## src/rtl/dac_spi_driver_if.sv

```systemverilog
// dac_spi_driver_if: sample request channel plus SPI DAC pins and status of dac_spi_driver
//   sample_in/sample_valid       : upstream sample and single-cycle request
//   cs_n/sclk/mosi/ldac_n        : SPI mode-0 DAC pins
//   busy/frame_done/overrun      : frame status pulses and level
//   last_sent                    : data byte of the most recently completed frame
//   slave modport = the driver, master modport = the sample source / observer
interface dac_spi_driver_if;
    logic [7:0] sample_in;
    logic       sample_valid;
    logic       cs_n;
    logic       sclk;
    logic       mosi;
    logic       ldac_n;
    logic       busy;
    logic       frame_done;
    logic       overrun;
    logic [7:0] last_sent;
    modport master (
        output sample_in, sample_valid,
        input  cs_n, sclk, mosi, ldac_n, busy, frame_done, overrun, last_sent
    );
    modport slave (
        input  sample_in, sample_valid,
        output cs_n, sclk, mosi, ldac_n, busy, frame_done, overrun, last_sent
    );
endinterface

```

## src/rtl/dac_spi_driver.sv

```systemverilog
// dac_spi_driver: serialises 8-bit samples into MCP4901-style 16-bit SPI mode-0 frames and pulses LDAC
//   clk   : system clock
//   reset : asynchronous, active-high
//   bus   : dac_spi_driver_if.slave (sample_in/sample_valid in; cs_n, sclk, mosi, ldac_n,
//           busy, frame_done, overrun, last_sent out)
module dac_spi_driver #(
    parameter int         CLK_DIV       = 2,
    parameter logic [3:0] CFG           = 4'b0011,
    parameter bit         CHANGE_DETECT = 1'b1
) (
    input logic              clk,
    input logic              reset,
    dac_spi_driver_if.slave  bus
);
    typedef enum logic [2:0] {IDLE, SETUP, HIGH, LOW, LATCH} state_t;
    state_t      state, state_nx;
    logic [7:0]  div_cnt;
    logic [3:0]  bit_cnt;
    logic [15:0] shreg;
    logic [7:0]  data_q, pending_data, ref_q, last_sent_q;
    logic        pending_valid;
    logic        req, div_end, start;
    logic [7:0]  load_data;
    logic        cs_n_c, sclk_c, mosi_c, ldac_n_c, busy_c, frame_done_c;

    assign req       = bus.sample_valid | (CHANGE_DETECT && bus.sample_in != ref_q);
    assign div_end   = div_cnt == 8'(CLK_DIV - 1);
    assign start     = state == IDLE && (pending_valid || req);
    // a request arriving in IDLE beats a stale pending sample
    assign load_data = req ? bus.sample_in : pending_data;

    always_ff @(posedge clk or posedge reset)
        if (reset) state <= IDLE;
        else       state <= state_nx;

    always_comb begin
        state_nx     = state;
        cs_n_c       = 1'b1;
        sclk_c       = 1'b0;
        mosi_c       = 1'b0;
        ldac_n_c     = 1'b1;
        busy_c       = 1'b1;
        frame_done_c = 1'b0;
        case (state)
            IDLE: begin
                busy_c = 1'b0;
                if (start) state_nx = SETUP;
            end
            SETUP: begin
                cs_n_c = 1'b0;
                mosi_c = shreg[15];
                if (div_end) state_nx = HIGH;
            end
            HIGH: begin
                cs_n_c = 1'b0;
                sclk_c = 1'b1;
                mosi_c = shreg[15];
                if (div_end) state_nx = LOW;
            end
            LOW: begin
                cs_n_c = 1'b0;
                mosi_c = shreg[15];
                if (div_end) state_nx = bit_cnt == 4'd15 ? LATCH : HIGH;
            end
            LATCH: begin
                ldac_n_c     = 1'b0;
                frame_done_c = div_end;
                if (div_end) state_nx = IDLE;
            end
            default: state_nx = IDLE;
        endcase
    end

    always_ff @(posedge clk or posedge reset)
        if (reset) begin
            div_cnt       <= '0;
            bit_cnt       <= '0;
            shreg         <= '0;
            data_q        <= '0;
            pending_data  <= '0;
            pending_valid <= 1'b0;
            ref_q         <= '0;
            last_sent_q   <= '0;
        end else begin
            div_cnt <= (state == IDLE || div_end) ? 8'd0 : div_cnt + 8'd1;
            if (state == IDLE) bit_cnt <= '0;
            if (start) begin
                shreg  <= {CFG, load_data, 4'b0000};
                data_q <= load_data;
            end
            // shifting on the HIGH->LOW boundary makes mosi change right after the falling edge
            if (state == HIGH && div_end) shreg <= {shreg[14:0], 1'b0};
            if (state == LOW && div_end && bit_cnt != 4'd15) bit_cnt <= bit_cnt + 4'd1;
            if (frame_done_c) last_sent_q <= data_q;
            if (req) begin
                ref_q        <= bus.sample_in;
                pending_data <= bus.sample_in;
            end
            pending_valid <= start ? 1'b0 : (req | pending_valid);
        end

    assign bus.cs_n       = cs_n_c;
    assign bus.sclk       = sclk_c;
    assign bus.mosi       = mosi_c;
    assign bus.ldac_n     = ldac_n_c;
    assign bus.busy       = busy_c;
    assign bus.frame_done = frame_done_c;
    assign bus.overrun    = req & pending_valid;
    assign bus.last_sent  = last_sent_q;
endmodule

```

## src/flat_wrapper.sv

```systemverilog
// flat-port wrapper written by rule: the top's interface ports become plain ports
module dac_spi_driver_flat 
#(
    parameter int         CLK_DIV       = 2,
    parameter logic [3:0] CFG           = 4'b0011,
    parameter bit         CHANGE_DETECT = 1'b1
)
  (clk, reset, bus_sample_in, bus_sample_valid, bus_cs_n, bus_sclk, bus_mosi, bus_ldac_n, bus_busy, bus_frame_done, bus_overrun, bus_last_sent);
  dac_spi_driver_if bus_i ();
  input logic clk;
  input logic reset;
  input wire logic [$bits(bus_i.sample_in)-1:0] bus_sample_in;
  input wire logic [$bits(bus_i.sample_valid)-1:0] bus_sample_valid;
  output wire logic [$bits(bus_i.cs_n)-1:0] bus_cs_n;
  output wire logic [$bits(bus_i.sclk)-1:0] bus_sclk;
  output wire logic [$bits(bus_i.mosi)-1:0] bus_mosi;
  output wire logic [$bits(bus_i.ldac_n)-1:0] bus_ldac_n;
  output wire logic [$bits(bus_i.busy)-1:0] bus_busy;
  output wire logic [$bits(bus_i.frame_done)-1:0] bus_frame_done;
  output wire logic [$bits(bus_i.overrun)-1:0] bus_overrun;
  output wire logic [$bits(bus_i.last_sent)-1:0] bus_last_sent;
  assign bus_i.sample_in = bus_sample_in;
  assign bus_i.sample_valid = bus_sample_valid;
  assign bus_cs_n = bus_i.cs_n;
  assign bus_sclk = bus_i.sclk;
  assign bus_mosi = bus_i.mosi;
  assign bus_ldac_n = bus_i.ldac_n;
  assign bus_busy = bus_i.busy;
  assign bus_frame_done = bus_i.frame_done;
  assign bus_overrun = bus_i.overrun;
  assign bus_last_sent = bus_i.last_sent;
  dac_spi_driver #(.CLK_DIV(CLK_DIV), .CFG(CFG), .CHANGE_DETECT(CHANGE_DETECT)) u_core (.clk(clk), .reset(reset), .bus(bus_i));
endmodule
```

## config.mk

```make
export PLATFORM = ihp-sg13g2
export DESIGN_NAME = dac_spi_driver_flat
export DESIGN_NICKNAME = d
export VERILOG_FILES = /design/src/rtl/dac_spi_driver_if.sv /design/src/rtl/dac_spi_driver.sv /design/src/flat_wrapper.sv
export SDC_FILE = /design/constraint.sdc
export NUM_CORES = 1
export LEC_CHECK = 0
export BUFFER_PORTS_ARGS = -buffer_cell sg13g2_buf_2
export CELL_PAD_IN_SITES_DETAIL_PLACEMENT = 2
export CELL_PAD_IN_SITES_GLOBAL_PLACEMENT = 2
export CORE_ASPECT_RATIO = 1.75
export CORE_MARGIN = 20
export CORE_UTILIZATION = 44
export CTS_CLUSTER_SIZE = 5
export DETAILED_ROUTE_END_ITERATION = 10
export PLACE_DENSITY = 0.92
export SYNTH_ARGS = -nofsm -noshare
export SYNTH_HDL_FRONTEND = slang
export SYNTH_SLANG_ARGS = --single-unit
```

## constraint.sdc

```tcl
create_clock -name clk -period 3.64 [get_ports clk]
set_input_delay 0.728 -clock clk [delete_from_list [all_inputs] [get_ports clk]]
set_output_delay 0.728 -clock clk [all_outputs]
set_load 0.01 [all_outputs]
```

==> out/qor.yml <==
status:
  outcome: "finished with violations"
  violations: "fanout limit"
timing:
  finalCritPeriodShare_pct: 66.6
  finalSetupTns_ns: 0
  finalHoldViolCount: 0
  grt_setup_unrepaired: "no"
  layout_setup_ws_ns: 1.22
  worst_slew_pin_slew_ns: 0.425
  fmax_ghz: 0.412
  drv_fanout: 1
  drv_slew: 0
  slew_headroom_pct: 83.0
  clock_skew_ns: 0.00324
  fin_crit_ns: 2.42
  setup_violations: 0
cts:
  cts_buffer_depth: 2
  holdBufCountCts: 0
  clkSinkCount: 60
  path_clk_slew_ns: 0.03
  cts_tree: "done"
  h-tree-depth: 4
  cts_resized: 0
  cts_inserted_buffers: 17
  postCtsSetupBuffers: 0
  insertion_delay_ns: 0.33
  root_buffer: "buf_4"
drt:
  wl_metal4_microns: 94
  dr_wl_metal3_mm: 2.89
  wirelength_metal2_mm: 5.70
  vias_per_cell: 6.24
  vias: 1753
  wl_mm: 8.69
  drtIter0Drc: 100
  ant_nets: 0
  drtPass1Iterations: 4
  drc_errors: 0
  avgRoutedWirePerCell_microns: 30.9
worst_setup_path:
  cpPeakStageDelay_ns: 0.30
  critPathCaptureType: "output pin"
  cp_max_fo: 6
  start_kind: "input port"
  cp.required_ns: 2.91
  crit_type: "in2out"
  cp.arrival_ns: 1.70
  slowest_stage: "or4_1"
  r2r_cells: 8
  cp_num_buf_inv: 3
  critPathTopFamily: "simple AND/OR/NAND/NOR gates"
  r2r_start: "u_core.ref_q[7]"
  crit_chain: "buf_2, xnor2_1, nand4_1, or4_1, buf_1, and2_1, buf_2"
  crit_start: "bus_sample_in[7]"
  crit_cells: 7
  crit_path_frequent_cell: "buf_2"
synth:
  ys_ff_latch: 60
  yosysWarningCount: 1
  syn_area_sq_mm: 0.00468
  synth_nets: 244
  synthCells: 233
  ys_seq_area_share_pct: 62.7
  yosysTopAreaCellShare_pct: 62.7
  avgSynthCellArea_sq_um: 20.1
  yosys.area.top_type: "dfrbpq_1"
  ys_types: 28
  synthTopCellsByArea: "dfrbpq_1 (63%), mux2_1 (6.2%), nand2_1 (5.0%)"
floorplan:
  die_h_microns: 177
  die_area_sq_mm: 0.0208
  start_util_pct: 45.5
  num_io_pins: 26
  std_cell_rows: 35
  core-area_sq_mm: 0.0103
  die_w_microns: 118
  taps: 0
hold_path:
  worstHoldStart: "u_core.data_q[1]"
  holdCritPathClass: "reg2reg"
  hold-path-cell-count: 2
power:
  p_total_mw: 1.43
  power_density_mw_per_mm2: 270
  ir_worst_vdd_mv: 1.94
  power_leakage_nw: 340
place:
  dp_hpwl_mm: 5.86
  postPlaceCellArea_sq_mm: 0.00489
  pre_cts_ws_ns: 1.23
  io_buffer_count: 25
  place.gp.congestion: 0.475
finish:
  synthToLayoutAreaGrowth_pct: 13.2
  fin_util_pct: 51.6
  diodes: 0
  fin_area_sq_mm: 0.00531
  nets: 290
  drive_gt1_share_pct: 16.0
global_route:
  grt_pass1_wl_mm: 13.9
  grt_pass1_vias: 1887
  grt_start_max_net_pins: 17
  antenna_found_initial: 0
  grt.total_usage_pct: 6.28
  grt_overflow: 0
job:
  drv_cap: 0
[sequential cells by signal, summed over array words and instances, names as in the netlist]
signal / cells
u_core.state: 3
u_core.bus.last_sent: 8
u_core.pending_data: 8
u_core.bit_cnt: 4
u_core.pending_valid: 1
u_core.ref_q: 8
u_core.data_q: 8
u_core.div_cnt: 8
u_core.shreg: 12
[cells in the mapped netlist (all sizes together)]
library cell and count:
or4 2, nand3 13, buf 16, and2 2
o21ai 9, a21o 2, nand4 3, a22oi 1
dfrbpq 60, nand2 32, inv 9, mux2 16
nand3b 8, xnor2 11, nand2b 12, or2 1
nor2 21, nor4 1, nor2b 2, nor3 3
a21oi 5, xor2 4
[worst reg2reg max path: stages (launching register included)]
cell and delay, ns:
dfrbpq_1 0.19, xnor2_1 0.10, nand4_1 0.13, or4_1 0.30, o21ai_1 0.29, buf_1 0.24, buf_1 0.17, a21oi_1 0.08
a21o_1 0.11
[stage by stage]
step                std cells  hold WS (ns)
floorplan                 233         0.262
global placement          260         0.270
detailed placement        260         0.282
CTS                       281         0.293
global route              281         0.305
finish                    281         0.294
[layout by cell type, fill, tap and decap left out]
cell type  instances
dfrbpq_1          60
nand2_1           32
buf_2             25
nor2_1            21
buf_1             18
mux2_1            16
buf_8             16
inv_1             13
nand3_1           13
nand2b_1          11
xnor2_1           11
o21ai_1            9
nand3b_1           8
a21oi_1            5
xor2_1             4
nand4_1            3
or4_1              2
nor3_1             2
a21o_1             2
and2_1             2
nor4_1             1
nor2b_2            1
nor3_2             1
nor2b_1            1
a22oi_1            1
or2_1              1
nand2b_2           1
buf_4              1
[where the power goes]
group	switching (mW)	internal [mW]	total, mW
registers	0.00229	0.883	0.885
logic	0.0155	0.00948	0.0250
clock network	0.189	0.334	0.523
[logic make-up (layout without fill, tap and decap cells)]
group	count (synthesis)	count (layout)	share of synthesized area, %
AOI/OAI and AO/OA	17	17	3.48
xor gates and xnor gates	15	15	4.65
buffers and inverters	25	73	4.26
DFF	60	60	62.7
muxes	16	16	6.20
and+or+nand+nor	100	100	18.7
[worst paths after layout]
check | end | slack (ns)
min reg2reg | u_core.data_q[1] | 0.29
min | u_core.data_q[1] | 0.29
max reg2reg | u_core.shreg[12] | 1.91
min in group asynchronous | u_core.data_q[5] | 0.76
max | bus_overrun | 1.22
max in group asynchronous | u_core.div_cnt[2] | 2.11
[cell type report]
class / instances / area, sq um
Inverter: 9 / 49.0
Timing Repair Buffer: 43 / 357
Fill cell: 620 / 4980
Multi-Input combinational cell: 148 / 1550
Clock buffer: 17 / 392
Clock inverter: 4 / 21.8
Sequential cell: 60 / 2940
[per-layer routing]
metal	GRT usage, %	part of all wire, %
Metal4	0	1.1
Metal2	19.0	66
Metal5	0	0
Metal3	7.66	33
No activity file was read; power rests on OpenSTA's default activity.
